## config.mk

```make
export PLATFORM = ihp-sg13g2
export DESIGN_NAME = oflow_score_board
export DESIGN_NICKNAME = d
export VERILOG_FILES = /design/src/rtl/oflow_score_board.sv
export SDC_FILE = /design/constraint.sdc
export NUM_CORES = 1
export LEC_CHECK = 0
export BUFFER_PORTS_ARGS = -buffer_cell sg13g2_buf_2
export CORE_MARGIN = 20
export CORE_UTILIZATION = 60
export DETAILED_ROUTE_END_ITERATION = 8
export PLACE_DENSITY_LB_ADDON = 0.05
export SYNTH_ARGS = -nofsm -noshare
export SYNTH_HDL_FRONTEND = slang
export SYNTH_SLANG_ARGS = --single-unit
export TNS_END_PERCENT = 30
```

## constraint.sdc

```tcl
create_clock -name clk -period 5.2 [get_ports clk]
set_input_delay 1.3 -clock clk [delete_from_list [all_inputs] [get_ports clk]]
set_output_delay 1.3 -clock clk [all_outputs]
set_load 0.05 [all_outputs]
```

## src/rtl/oflow_score_board.sv

```systemverilog
// Score board: resolves each PE's candidate ID into a final object ID, one PE per cycle.
// Optional per-set statistics outputs are enabled by defining OFLOW_SCORE_BOARD_STATS_EN.
module oflow_score_board #(
    parameter int unsigned          PE_NUM    = 4,
    parameter int unsigned          ID_LEN    = 12,
    parameter int unsigned          SCORE_LEN = 16,
    parameter int unsigned          ROW_LEN   = 4,
    parameter logic [SCORE_LEN-1:0] SCORE_TH  = 16'h0400
) (
    input  logic                        clk,
    input  logic                        reset_N,
    input  logic                        start_score_board,
    input  logic                        first_frame,
    input  logic [ROW_LEN-1:0]          row_sel_by_set,
    input  logic [ID_LEN-1:0]           id_first_frame,
    input  logic [PE_NUM-1:0]           pe_valid,
    input  logic [PE_NUM*SCORE_LEN-1:0] pe_score,
    input  logic [PE_NUM*ID_LEN-1:0]    pe_cand_id,
    output logic                        done_score_board,
    output logic [PE_NUM*ID_LEN-1:0]    id_out,
    output logic [PE_NUM-1:0]           id_out_valid,
    output logic [ROW_LEN-1:0]          id_out_row,
    output logic                        id_overflow
`ifdef OFLOW_SCORE_BOARD_STATS_EN
    ,
    output logic [7:0]                  stat_matched,
    output logic [7:0]                  stat_new
`endif
);
    localparam int unsigned IDX_W = (PE_NUM > 1) ? $clog2(PE_NUM) : 1;

    typedef enum logic [1:0] {IDLE, LOAD, SCAN, DONE} state_t;

    state_t               state_q, state_d;
    logic [IDX_W-1:0]     idx_q, idx_d;
    logic                 first_q, first_d;
    logic [ID_LEN-1:0]    base_q, base_d;
    logic [SCORE_LEN-1:0] score_q [PE_NUM];
    logic [SCORE_LEN-1:0] score_d [PE_NUM];
    logic [ID_LEN-1:0]    cand_q [PE_NUM];
    logic [ID_LEN-1:0]    cand_d [PE_NUM];
    logic [ID_LEN-1:0]    id_q [PE_NUM];
    logic [ID_LEN-1:0]    id_d [PE_NUM];
    logic [PE_NUM-1:0]    valid_q, valid_d;
    logic [ROW_LEN-1:0]   row_q, row_d;
    logic [PE_NUM-1:0]    clm_vld_q, clm_vld_d;
    logic [ID_LEN-1:0]    clm_id_q [PE_NUM];
    logic [ID_LEN-1:0]    clm_id_d [PE_NUM];
    logic [SCORE_LEN-1:0] clm_score_q [PE_NUM];
    logic [SCORE_LEN-1:0] clm_score_d [PE_NUM];
    logic [IDX_W-1:0]     clm_own_q [PE_NUM];
    logic [IDX_W-1:0]     clm_own_d [PE_NUM];
    logic [ID_LEN-1:0]    nid_q, nid_d;
    logic                 ovf_q, ovf_d;
`ifdef OFLOW_SCORE_BOARD_STATS_EN
    logic [7:0]           stm_q, stm_d;
    logic [7:0]           stn_q, stn_d;
`endif

    logic                 hit;
    logic [IDX_W-1:0]     hit_slot;
    logic                 alloc;
    logic                 new_claim;
    logic [ID_LEN-1:0]    cur_cand;
    logic [SCORE_LEN-1:0] cur_score;
    logic [ID_LEN-1:0]    ff_end;

    assign cur_cand  = cand_q[idx_q];
    assign cur_score = score_q[idx_q];

    // At most one claim entry can hold a given ID, so the last hit is the only hit.
    always_comb begin
        hit      = 1'b0;
        hit_slot = '0;
        for (int unsigned k = 0; k < PE_NUM; k++) begin
            if (clm_vld_q[k] && (clm_id_q[k] == cur_cand)) begin
                hit      = 1'b1;
                hit_slot = IDX_W'(k);
            end
        end
    end

    always_comb begin
        state_d     = state_q;
        idx_d       = idx_q;
        first_d     = first_q;
        base_d      = base_q;
        score_d     = score_q;
        cand_d      = cand_q;
        id_d        = id_q;
        valid_d     = valid_q;
        row_d       = row_q;
        clm_vld_d   = clm_vld_q;
        clm_id_d    = clm_id_q;
        clm_score_d = clm_score_q;
        clm_own_d   = clm_own_q;
        nid_d       = nid_q;
        ovf_d       = ovf_q;
        alloc       = 1'b0;
        new_claim   = 1'b0;
        ff_end      = base_q + ID_LEN'(PE_NUM);
`ifdef OFLOW_SCORE_BOARD_STATS_EN
        stm_d       = stm_q;
        stn_d       = stn_q;
`endif
        case (state_q)
            IDLE: begin
                if (start_score_board) begin
                    state_d = LOAD;
                    first_d = first_frame;
                    base_d  = id_first_frame;
                    valid_d = pe_valid;
                    row_d   = row_sel_by_set;
                    for (int unsigned k = 0; k < PE_NUM; k++) begin
                        score_d[k] = pe_score[k*SCORE_LEN +: SCORE_LEN];
                        cand_d[k]  = pe_cand_id[k*ID_LEN +: ID_LEN];
                    end
                end
            end
            LOAD: begin
                clm_vld_d = '0;
                idx_d     = '0;
                state_d   = SCAN;
`ifdef OFLOW_SCORE_BOARD_STATS_EN
                stm_d     = '0;
                stn_d     = '0;
`endif
            end
            SCAN: begin
                if (!valid_q[idx_q]) begin
                    id_d[idx_q] = '0;
                end else if (first_q) begin
                    id_d[idx_q] = base_q + ID_LEN'(idx_q);
                end else if (cur_score >= SCORE_TH) begin
                    id_d[idx_q] = nid_q;
                    alloc       = 1'b1;
                end else if (!hit) begin
                    id_d[idx_q]        = cur_cand;
                    new_claim          = 1'b1;
                    clm_vld_d[idx_q]   = 1'b1;
                    clm_id_d[idx_q]    = cur_cand;
                    clm_score_d[idx_q] = cur_score;
                    clm_own_d[idx_q]   = idx_q;
                end else if (cur_score < clm_score_q[hit_slot]) begin
                    // Strictly better score steals the ID; previous owner gets a fresh one.
                    id_d[idx_q]               = cur_cand;
                    id_d[clm_own_q[hit_slot]] = nid_q;
                    alloc                     = 1'b1;
                    clm_score_d[hit_slot]     = cur_score;
                    clm_own_d[hit_slot]       = idx_q;
                end else begin
                    id_d[idx_q] = nid_q;
                    alloc       = 1'b1;
                end
                if (alloc) begin
                    if (nid_q == '1) ovf_d = 1'b1;
                    else             nid_d = nid_q + ID_LEN'(1);
                end
`ifdef OFLOW_SCORE_BOARD_STATS_EN
                if (new_claim) stm_d = stm_q + 8'd1;
                if (alloc)     stn_d = stn_q + 8'd1;
`endif
                if (idx_q == IDX_W'(PE_NUM - 1)) state_d = DONE;
                else                             idx_d   = idx_q + IDX_W'(1);
            end
            DONE: begin
                if (first_q && (ff_end > nid_q)) nid_d = ff_end;
                state_d = IDLE;
            end
            default: state_d = IDLE;
        endcase
    end

    always_ff @(posedge clk) begin
        if (reset_N) begin
            state_q   <= IDLE;
            idx_q     <= '0;
            first_q   <= 1'b0;
            base_q    <= '0;
            valid_q   <= '0;
            row_q     <= '0;
            clm_vld_q <= '0;
            nid_q     <= ID_LEN'(1);
            ovf_q     <= 1'b0;
            for (int unsigned k = 0; k < PE_NUM; k++) begin
                score_q[k]     <= '0;
                cand_q[k]      <= '0;
                id_q[k]        <= '0;
                clm_id_q[k]    <= '0;
                clm_score_q[k] <= '0;
                clm_own_q[k]   <= '0;
            end
`ifdef OFLOW_SCORE_BOARD_STATS_EN
            stm_q     <= '0;
            stn_q     <= '0;
`endif
        end else begin
            state_q     <= state_d;
            idx_q       <= idx_d;
            first_q     <= first_d;
            base_q      <= base_d;
            valid_q     <= valid_d;
            row_q       <= row_d;
            clm_vld_q   <= clm_vld_d;
            nid_q       <= nid_d;
            ovf_q       <= ovf_d;
            score_q     <= score_d;
            cand_q      <= cand_d;
            id_q        <= id_d;
            clm_id_q    <= clm_id_d;
            clm_score_q <= clm_score_d;
            clm_own_q   <= clm_own_d;
`ifdef OFLOW_SCORE_BOARD_STATS_EN
            stm_q       <= stm_d;
            stn_q       <= stn_d;
`endif
        end
    end

    always_comb begin
        id_out = '0;
        for (int unsigned k = 0; k < PE_NUM; k++) begin
            id_out[k*ID_LEN +: ID_LEN] = id_q[k];
        end
    end

    assign done_score_board = (state_q == DONE);
    assign id_out_valid     = valid_q;
    assign id_out_row       = row_q;
    assign id_overflow      = ovf_q;
`ifdef OFLOW_SCORE_BOARD_STATS_EN
    assign stat_matched     = stm_q;
    assign stat_new         = stn_q;
`endif

endmodule

```

# --- After elaboration in Yosys (flattened, before gate mapping) ---
# Index checks and enable logic that the tools add are counted.
totals:
  ramBits: 0
  ff_bits: 322
  latchBits: 0
  mem_count: 0
  wordCells: 169
  input_bits: 136
  mem_bits_ro: 0
classes:
  muxes: 72
  order_cmp: 11
  reduce_logical: 20
  n_bitwise: 9
  mul: 0
  div_mod_pow: 0
  eq_ne: 20
  shift: 0
  addsub: 4
ops:
  columns: ["cell", "count"]
  rows:
  - ["bitwise mux 48 bit", 5]
  - ["2-to-1 mux 48 bit", 5]
  - ["bitwise mux 64 bit", 2]
  - ["2-to-1 mux 64 bit", 2]
  - ["2-to-1 mux 16 bit", 6]
  - ["2-to-1 mux 12 bit", 7]
  - ["binary-select mux 16 bit (select 2 bit)", 2]
  - ["demux 16 bit (select 2 bit)", 2]
  - ["AND 48 bit", 1]
  - ["demux 12 bit (select 2 bit)", 2]
  - ["equality test 12 bit", 4]
  - ["NOT 48 bit", 1]
  - ["binary-select mux 12 bit (select 2 bit)", 1]
  - ["case mux 12 bit (2 select lines)", 1]
  - ["2-to-1 mux 2 bit", 9]
  - ["inequality test 2 bit (second input constant)", 9]
  - ["bitwise mux 8 bit", 2]
  - ["greater-or-equal comparator 16 x 11 -> 1 bit (second input constant)", 1]
  - ["less-than comparator 16 bit", 1]
  - ["2-to-1 mux 4 bit", 4]
  - ["2-to-1 mux 8 bit", 2]
  - ["AND reduction 5 bit", 3]
  - ["adder 12 x 1 -> 12 bit (second input constant)", 1]
  - ["adder 12 x 2 -> 12 bit", 1]
  - ["28 further kinds", 62]

# --- Logic depth before layout (Yosys ltp) ---
# Gate-level depths: netlist of the first run.
depth:
  ltp_word: 24
  depth_mapped: 26
  depth_no_buf: 15

# --- Worst setup path after synthesis of the first run ---
# No wires, ideal clock.
synth_path:
  path_kind: "register to register"
  start: "register idx_q[0]"
  end: "register clm_score_q[7] in the netlist's numbering"
  required_ps: 5074
  setup_ps: 126
  path_slack_ps: 2118
  synth_period_minus_slack_ps: 3082
  t_arrival_ps: 2956
  n_path_buf: 9
  stages_incl_launch_ff: 25
  path_cell_list: "dfrbpq_1 > buf_16 > mux4_1 > buf_4 > xor2_1 > or4_1 > or4_1 > buf_4 > or3_1 > buf_4 > buf_16 > a221oi_1 > o21ai_1 > xor2_1 > nor4_1 > nand4_1 > a21o_1 > buf_4 > and3_1 > buf_2 > a21oi_1 > buf_4 > buf_8 > nand2_1 > a21oi_1"
synth_between:
  elab_chain_len: 17
  elab_cells_between_ends: 47
synth_rtl:
  columns: ["item", "line_no", "source"]
  rows:
  - ["start: declaration", "35", "logic [IDX_W-1:0] idx_q, idx_d;"]
  - ["start signal: assignment", "199", "idx_q <= idx_d;"]
  - ["branches (longest 17 deep; another with binary-select mux 16 bit (select 2 bit))", null, null]
  - ["end signal: assignment", "211", "clm_score_q <= clm_score_d;"]
  - ["end: declaration", "49", "logic [SCORE_LEN-1:0] clm_score_q [PE_NUM];"]
# Parallel ways; which one is timed is not known. The select of a mux whose other input is x is not followed.
# A chain may end at the register's enable or synchronous reset.

# --- Worst setup path in the final report of the first run ---
layout_path:
  start: "register idx_q[0]"
  end: "register id_q (netlist bit id_out[18])"
layout_between:
  elab_chain_len: 24
  elab_cells_between_ends: 56
layout_rtl:
  columns: ["item", "line_no", "source"]
  rows:
  - ["NOT 2 -> 3 bit (not written as such)", null, null]
  - ["binary-select mux 12 bit (select 2 bit)", "68", "assign cur_cand = cand_q[idx_q];"]
  - ["2-to-1 mux 12 bit (not written as such) (2 in a row)", "68", null]
  - ["equality test 12 bit", "76", "if (clm_vld_q[k] && (clm_id_q[k] == cur_cand)) begin"]
  - ["logical AND 1 bit", "76", null]
  - ["2-to-1 mux 1 bit", "76", null]
  - ["2-to-1 mux 2 bit (2 in a row)", "76", null]
  - ["NOT 2 -> 3 bit (not written as such)", "144, 147", null]
  - ["[... 6 more ...]", null, null]
  - ["2-to-1 mux 12 bit (not written as such)", "147", "id_d[clm_own_q[hit_slot]] = nid_q;"]
  - ["demux 12 bit (select 2 bit)", "147", null]
  - ["bitwise mux 48 bit", "147", null]
  - ["2-to-1 mux 48 bit", "144", "end else if (cur_score < clm_score_q[hit_slot]) begin"]
  - ["2-to-1 mux 48 bit", "137", "end else if (!hit) begin"]
  - ["2-to-1 mux 48 bit", "134", "end else if (cur_score >= SCORE_TH) begin"]
  - ["2-to-1 mux 48 bit", "132", "end else if (first_q) begin"]
  - ["2-to-1 mux 48 bit (*)", "130", "if (!valid_q[idx_q]) begin"]
  - ["end signal: assignment", "209", "id_q <= id_d;"]
  - ["end: declaration", "42", "logic [ID_LEN-1:0] id_q [PE_NUM];"]
# Mark *: on every way between the ends. The rest lies on a longest branch, timed or not. The select of a mux whose other input is x is not followed.

==> impl_metrics.toml, run 1 <==
[yosys]
synth.distinct_cells = 39
synth.avg_cell_area_um2 = 13.9
netlist_instances = 2832
synth_ff_type = "dfrbpq_1"
yosysWarningCount = 1
synthesis.area_mm2 = 0.0394
ys_seq_area_share_pct = 40.0
ys_ff_latch = 322

[worst_setup_path]
end_kind = "flop"
worstPathArrival_ps = 4740
cp_max_fo = 8
max_stage_delay_ps = 400
crit_chain = "buf_1 -> buf_1 -> mux4_1 -> xnor2_1 -> nand4_1 -> nor3_1 -> and3_1 -> buf_1 -> buf_1 -> nor3_1 -> a21o_1 -> a21o_1 -> nor4_2 -> nand4_1 -> a21oi_2 -> nor2_2 -> buf_1 -> o21ai_1 -> buf_1 -> a22oi_1 -> a21o_1"
start_kind = "flop"
cp_common_cell = "buf_1"
path_class = "flop to flop"
cp_slowest_cell = "mux4_1"
crit_required_ps = 5430
path_delay_family = "buffers and inverters"
cp.buffers_inverters = 6

[detailed_routing]
wl_metal2_mm = 45.5
drt-initial-drc-count = 1671
vias = 21400
drcViolationCount = 0
viasPerCell = 6.43
dr_wl_metal4_mm = 7.74
detail-route-antenna-nets = 0
finalWirelength_mm = 100
dr.max_layer_used = "Metal5"
wl_metal3_mm = 45.9
dr.pass1.iters = 5
routedWlPerCell_um = 30.0

[layout]
final_cell_mix = "nand2_1 (566), a21oi_1 (353), dfrbpq_1 (322), tiehi (322), buf_1 (257)"
multi_input_area_mm2 = 0.0201
fin_util_pct = 69.2
syn_to_final_growth_pct = 13.8
layout_commonest_cell = "nand2_1"
n_antenna_cell = 0
fin_nets = 3463
layout-drive-gt1-share_pct = 7.92
final_cell_area_mm2 = 0.0449
regArea_mm2 = 0.0158
fill_cells = 3269

[floorplanning]
die_x_um = 296
die_area_mm2 = 0.0878
core_area_mm2 = 0.0648
io_pins = 194
initial_core_util_pct = 60.8
die_y_um = 296
nWellTaps = 0
num_rows = 67

[sta]
hold_viol = 0
slew_headroom_pct = 75.2
finalCritPeriodShare_pct = 86.8
setup_ws_ps = 686
drv_fanout = 0
finClkSkew_ps = 25.7
finalCriticalPeriod_ps = 4510
max_freq_ghz = 0.222
setup_viol = 0
slew_violations = 0
fin_tns_setup_ps = 0
rsz0062_at_grt = "no"
tightest_slew_ps = 622

[job]
maxCapViolCount = 0

[placement]
postPlaceCellArea_mm2 = 0.0424
gp_congestion = 0.598
pre_cts_ws_ps = 803
dp_hpwl_mm = 79.5
port_buffers = 193

[global_routing]
grt_usage_pct = 14.5
grt_max_degree = 9
grt_pass1_wl_mm = 149
antenna_found_initial = 0
grt_pass1_vias = 20800
gr-total-overflow = 0

[pwr]
p_clk_share_pct = 34.5
leakagePower_nw = 1450
power_frac_comb_pct = 11.3
p_switching_mw = 1.35
p_int_mw = 5.22
seq_power_share_pct = 54.2
cellPowerDensity_mw_per_mm2 = 146
irDropWorstVdd_mv = 9.62
switching_share_pct = 20.5

[clocking]
tritoncts = "done"
clock_sinks = 322
cts.reportedPaths.clkPinSlew_ps = 30
clk_latency_ps = 350
clock-root-buffer = "buf_8"
cts_buffer_depth = 3
ctsHoldBuffers = 0
htreeDepth = 3
cts_setup_buffers = 0
numCtsBuffers = 50
cts-resized-gates = 0

[hold_path]
hold_class = "flop to flop"

[status]
status = "completed"
-- power groups by stage --
stage          Clock [mW]  Sequential (mW)  Combinational (mW)
2_1_floorplan           0             3.58               0.506
3_3_place_gp            0             3.58               0.703
3_5_place_dp            0             3.59               0.720
4_1_cts              2.27             3.56               0.724
5_1_grt              2.36             3.57               0.803
6_report             2.26             3.56               0.743
-- area by class of cell --
| type | instances | share of cell area, % |
|---|---|---|
| Multi-Input combinational cell | 2081 | 44.9 |
| Sequential cell | 322 | 35.2 |
| Timing Repair Buffer | 451 | 8.08 |
| Clock buffer | 58 | 5.43 |
| Tie cell | 322 | 5.21 |
| Inverter | 99 | 1.21 |
-- worst paths after layout --
kind / startpoint / endpoint / slack (ps) / cells after the start
max: idx_q[0] / id_out[18] / 690 / 21
min: clm_score_q[27] / clm_score_q[27] / 270 / 1
min reg2reg: clm_score_q[27] / clm_score_q[27] / 270 / 1
max reg2reg: idx_q[0] / id_out[18] / 690 / 21
-- synth_stat cells, types with 2 or more instances --
cell / number / area (um^2)
inv_2: 2 / 14.5
xor2_1: 20 / 290
nand3b_1: 18 / 229
inv_1: 97 / 528
buf_16: 3 / 136
and4_1: 8 / 116
nor2_1: 182 / 1320
buf_2: 37 / 336
nor2_2: 2 / 21.8
buf_8: 9 / 212
mux2_1: 58 / 1050
or4_1: 4 / 58.1
nor2b_1: 36 / 327
nand4_1: 29 / 316
nand3_1: 33 / 299
nor3_1: 106 / 962
nor3_2: 2 / 32.7
a21o_1: 42 / 533
o21ai_1: 238 / 2160
buf_4: 33 / 479
and2_1: 78 / 708
xnor2_1: 49 / 711
nor4_2: 3 / 65.3
dfrbpq_1: 322 / 15800
and3_1: 20 / 254
nand2_1: 566 / 4110
or2_1: 22 / 200
a22oi_1: 53 / 575
a221oi_1: 40 / 581
buf_1: 247 / 1790
nor4_1: 26 / 283
or3_1: 19 / 241
mux4_1: 28 / 1070
nand2b_1: 43 / 390
a21oi_1: 353 / 3200
-- metrics by stage --
stage	hold WS (ps)	instances	power (mW)
5_1_grt	276	3333	6.73
3_3_place_gp	265	3275	4.29
6_report	270	3333	6.57
4_1_cts	273	3333	6.55
2_1_floorplan	253	3153	4.08
3_5_place_dp	266	3275	4.31
-- routing by layer --
metal,up-vias,GRT usage [%]
Metal1,10500,-
Metal2,9782,33.5
Metal4,53,1.10
Metal3,1112,23.9
Metal5,-,0.264
-- logic make-up (layout without fill, tap and decap cells) --
kind of cell,after synthesis,in the layout,synth area share [%]
AND/OR/NAND/NOR,1199,1199,25.3
XOR/XNOR,69,69,2.54
AO/OA/AOI/OAI,727,727,17.9
other,1,322,0.0184
multiplexers,86,86,5.38
flip-flops,322,322,40.0
buffers and inverters,428,608,8.87
-- flip-flops by register name, indices dropped and copies added, names as in the netlist, 8 cells and up --
signal / count
clm_score_q: 64
score_q: 64
cand_q: 48
clm_id_q: 48
id_out: 48
base_q: 12
nid_q: 12
clm_own_q: 8
(Power assumes the default switching activity.)
==> run 2, diff against run 1 <==
Settings changed: BUFFER_PORTS_ARGS -buffer_cell sg13g2_buf_2 to default, DONT_BUFFER_PORTS from default to 1, RECOVER_POWER from default to 25, SLEW_MARGIN from default to 15.
==> run 2 against run 1 <==
Effect of this change: count of clock-buffer cells in the layout is the same; final cell count decreased by 7.1%; first-iteration DRC count increased by 2.3%; total power shrank 1.2%; register-to-register slack worse by 20 ps; routed wire length down 1.7%; die area did not move; combinational power fell by 18%; fmax fell by 0.55%; non-clock buffer count decreased by 235; critical path type unchanged; critical endpoint is now id_out[16]; highest routed layer unchanged.
==> impl_metrics.toml, run 2 (synthesized netlist as in run 1, its figures left out) <==
[detailed_routing]
detail-route-antenna-nets = 0
viasPerCell = 6.71
wl_metal2_mm = 43.4
wl_metal3_mm = 46.3
vias = 20800
dr.pass1.iters = 5
dr_wl_metal4_mm = 7.76
drt-initial-drc-count = 1710
drcViolationCount = 0
finalWirelength_mm = 98.2
routedWlPerCell_um = 31.7

[layout]
multi_input_area_mm2 = 0.0201
regArea_mm2 = 0.0158
syn_to_final_growth_pct = 8.57
fin_util_pct = 66.1
layout-drive-gt1-share_pct = 2.26
final_cell_mix = "nand2_1 (566), a21oi_1 (353), dfrbpq_1 (322), tiehi (322), o21ai_1 (238)"
layout_commonest_cell = "nand2_1"
instances_no_fill = 3098
fin_nets = 3228
largestRegisters = "clm_score_q: 64 flops, score_q: 64 flops"
n_antenna_cell = 0
fill_cells = 3302

[sta]
drv_fanout = 0
tightest_slew_ps = 568
hold_ws_ps = 275
slew_violations = 0
fin_tns_setup_ps = 0
finalCritPeriodShare_pct = 87.3
setup_viol = 0
hold_viol = 0
rsz0062_at_grt = "no"
slew_headroom_pct = 77.4
finalCriticalPeriod_ps = 4540
max_freq_ghz = 0.220
finClkSkew_ps = 24.5

[global_routing]
grt_pass1_wl_mm = 147
use_metal4_pct = 1.03
grt_pass1_vias = 20000
use_metal2_pct = 32.6
grt_max_degree = 297
gr-total-overflow = 0
globalRoute.busiestLayer = "Metal2"
grt_usage_pct = 14.3
antenna_found_initial = 0
metal3_usage_pct = 24.1

[worst_setup_path]
crit_required_ps = 5430
rrSetupSlack_ps = 660
end_kind = "flop"
r2r_cells = 20
worstPathArrival_ps = 4770
path_class = "flop to flop"
r2r-end = "id_out[16]"
start_kind = "flop"
r2r_start = "idx_q[0]"
cp_max_fo = 8

[floorplanning]
initial_core_util_pct = 60.8
die_area_mm2 = 0.0878
nWellTaps = 0
die_x_um = 296
die_y_um = 296
core_area_mm2 = 0.0648
io_pins = 194
num_rows = 67

[placement]
dp.cells = 3040
gp_congestion = 0.565
dp_hpwl_mm = 76.5
port_buffers = 0

[clocking]
clock-root-buffer = "buf_8"
htreeDepth = 3
cts-resized-gates = 0
cts_buffer_depth = 3
numCtsBuffers = 50
clk_latency_ps = 350
clock_sinks = 322
tritoncts = "done"
cts_setup_buffers = 0
cts.reportedPaths.clkPinSlew_ps = 30
ctsHoldBuffers = 0

[pwr]
irDropWorstVdd_mv = 3.83
cellPowerDensity_mw_per_mm2 = 152
leakagePower_nw = 1570
fin_total_pwr_mw = 6.49

[job]
maxCapViolCount = 0

[hold_path]
whs_endpoint = "clm_score_q[46]"
hold_class = "flop to flop"
holdPathStages = 1
min_from = "clm_score_q[46]"

[status]
status = "completed"
## run 2: report_power, final
part	internal (mW)	switching (mW)
combinational	0.213	0.393
sequential	3.47	0.140
clock	1.49	0.777
## run 2: how the worst max path moves through the flow
stage / from / end / slack [ps] / cells past startpoint
2_1_floorplan: idx_q[0] / clm_score_q[7] / 2120 / 24
3_3_place_gp: idx_q[0] / id_out[18] / 1020 / 19
3_5_place_dp: idx_q[0] / id_out[19] / 840 / 20
4_1_cts: idx_q[0] / id_out[16] / 840 / 20
5_1_grt: idx_q[0] / id_out[16] / 370 / 19
6_report: idx_q[0] / id_out[16] / 660 / 20
## run 2: layout make-up
cell class / count / share of cell area [%]
multi-input cells: 2081 / 47.1
flip-flops and latches: 322 / 36.9
clock buffers: 58 / 5.69
tie cells: 322 / 5.46
repair buffers: 216 / 3.66
inverters: 99 / 1.27
## run 2: stage by stage
stage | worst slack, ps | instance area (um^2)
6_report | 661 | 42800
2_1_floorplan | 2120 | 41800
5_1_grt | 366 | 42800
3_3_place_gp | 1020 | 40400
4_1_cts | 845 | 42800
3_5_place_dp | 840 | 40400
## run 2: worst max-delay path, stage by stage, from the launching register on
cell and delay [ps]:
dfrbpq_1 270, buf_1 360, mux4_1 370, buf_1 190, xor2_1 140, nor4_2 200
nand4_1 410, buf_1 240, buf_1 160, o21ai_1 150, o21ai_1 90, xnor2_1 110
nor4_1 170, nand4_1 220, a21oi_2 190, nor2_2 100, buf_1 170, o21ai_1 360
buf_1 290, a22oi_1 110, a21o_1 130
## run 2: per-layer routing
layer / share of wire, % / vias to the layer above
Metal4: 7.9 / 43
Metal3: 47 / 1148
Metal2: 44 / 9572
Metal1: - / 10000
Metal5: 0.75 / -
==> run 3, diff against run 2 <==
Settings changed: CORE_UTILIZATION 60 to 30.
Clock period 5.2 ns to 4.85 ns, I/O delays scaled along.
==> run 3 against run 2 <==
Effect of this change: global-route usage is 4.7 points lower; fmax rose by 6.0%; sequential cell count unchanged; combinational power rose by 15%; die area rose by 84%; count of clock-buffer cells in the layout stayed put; via count is 2.4% lower; total power rose by 11%; first-iteration DRC count is 34% lower; routed wire length increased by 23%; critical path depth down 1; critical path type unchanged; critical endpoint is now clm_score_q[9]; highest routed layer unchanged.
==> impl_metrics.toml, run 3 (synthesized netlist as in run 1, its figures left out) <==
[sta]
hold_viol = 0
setup_ws_ps = 567
finClkSkew_ps = 15.5
drv_fanout = 0
max_freq_ghz = 0.233
setup_viol = 0
tightest_slew_ps = 648
rsz0062_at_grt = "no"
slew_headroom_pct = 74.2
finalCritPeriodShare_pct = 88.3
fin_tns_setup_ps = 0
finalCriticalPeriod_ps = 4280
slew_violations = 0

[global_routing]
antenna_found_initial = 0
gr-total-overflow = 0
grt_max_degree = 297
grt_pass1_vias = 20700
grt_usage_pct = 9.57
grt_pass1_wl_mm = 172

[floorplanning]
die_area_mm2 = 0.162
nWellTaps = 0
die_x_um = 403
initial_core_util_pct = 30.3
io_pins = 194
core_area_mm2 = 0.130
die_y_um = 403
num_rows = 95

[placement]
postPlaceCellArea_mm2 = 0.0406
port_buffers = 0
pre_cts_ws_ps = 560
gp_congestion = 0.516
dp_hpwl_mm = 95.0
dp.cells = 3069

[worst_setup_path]
cp_max_fo = 8
end_kind = "flop"
start_kind = "flop"
crit_required_ps = 5000
path_class = "flop to flop"
worstPathArrival_ps = 4440

[pwr]
seq_power_share_pct = 53.7
cellPowerDensity_mw_per_mm2 = 167
leakagePower_nw = 5540
p_clk_share_pct = 36.7
irDropWorstVdd_mv = 10.8
power_frac_comb_pct = 9.7
p_switching_mw = 1.52
p_int_mw = 5.70
switching_share_pct = 21.1

[detailed_routing]
viasPerCell = 6.49
drt-initial-drc-count = 1122
vias = 20300
routedWlPerCell_um = 38.8
finalWirelength_mm = 121
dr.pass1.iters = 5
drcViolationCount = 0
detail-route-antenna-nets = 0

[layout]
layout_commonest_cell = "nand2_1"
fill_cells = 8720
final_cell_mix = "nand2_1 (566), a21oi_1 (353), dfrbpq_1 (322), tiehi (322), buf_1 (239)"
largestRegisters = "clm_score_q: 64 flops, score_q: 64 flops"
final_cell_area_mm2 = 0.0432
n_antenna_cell = 0
syn_to_final_growth_pct = 9.67
layout-drive-gt1-share_pct = 2.43
fin_nets = 3257
fin_util_pct = 33.3
instances_no_fill = 3127

[clocking]
clock-root-buffer = "buf_16"
clock_sinks = 322
numCtsBuffers = 50
cts.reportedPaths.clkPinSlew_ps = 30
tritoncts = "done"
cts_setup_buffers = 0
htreeDepth = 3
cts-resized-gates = 0
ctsHoldBuffers = 0
clk_latency_ps = 300
cts_buffer_depth = 3

[hold_path]
hold_class = "flop to flop"

[status]
status = "completed"

[job]
maxCapViolCount = 0
==> run 3: changes by cell type in the layout (fill, tap and decap cells not counted), sizes merged <==
cell	delta
buf	+29
==> run 3: worst paths after layout <==
path	end	slack (ps)	startpoint	cells past startpoint
max	clm_score_q[9]	570	idx_q[0]	19
min reg2reg	clm_score_q[43]	270	clm_score_q[43]	1
max reg2reg	clm_score_q[9]	570	idx_q[0]	19
min	clm_score_q[43]	270	clm_score_q[43]	1
==> run 3: final cells by class <==
class | instances | area (um^2) | share of cell area [%]
multi-input cells | 2081 | 20100 | 46.6
clock buffers | 58 | 2630 | 6.09
inverters | 99 | 543 | 1.25
flip-flops and latches | 322 | 15800 | 36.5
repair buffers | 245 | 1810 | 4.18
tie cells | 322 | 2340 | 5.41
==> run 3: stage by stage <==
| step | hold WS [ps] | total power, mW |
|---|---|---|
| detailed placement | 269 | 4.60 |
| floorplan | 253 | 4.38 |
| CTS | 276 | 7.26 |
| global placement | 268 | 4.60 |
| global route | 288 | 7.46 |
| finish | 271 | 7.22 |
==> run 3: routing by layer <==
metal	GRT usage [%]	wire, um
Metal5	0	166
Metal4	0.101	3330
Metal3	17.8	61800
Metal2	20.5	55900
==> run 3: critical path: stages (launching register included) <==
cell      delay [ps]
dfrbpq_1         280
buf_8            150
buf_4            130
mux4_1           310
xor2_1           130
nor4_1           390
and4_1           300
buf_1            240
buf_1            190
nor3_1            80
a21o_1           140
a21o_1           120
nor4_2           210
nand4_1          220
a21o_1           290
and3_1           190
a21oi_1          380
buf_2            240
nand2_1           80
a21oi_1           70
==> run 3: power groups by stage <==
stage | logic [mW] | registers [mW] | clock network, mW
2_1_floorplan | 0.542 | 3.84 | 0
3_3_place_gp | 0.687 | 3.91 | 0
3_5_place_dp | 0.691 | 3.91 | 0
4_1_cts | 0.693 | 3.88 | 2.69
5_1_grt | 0.781 | 3.89 | 2.79
6_report | 0.697 | 3.88 | 2.65
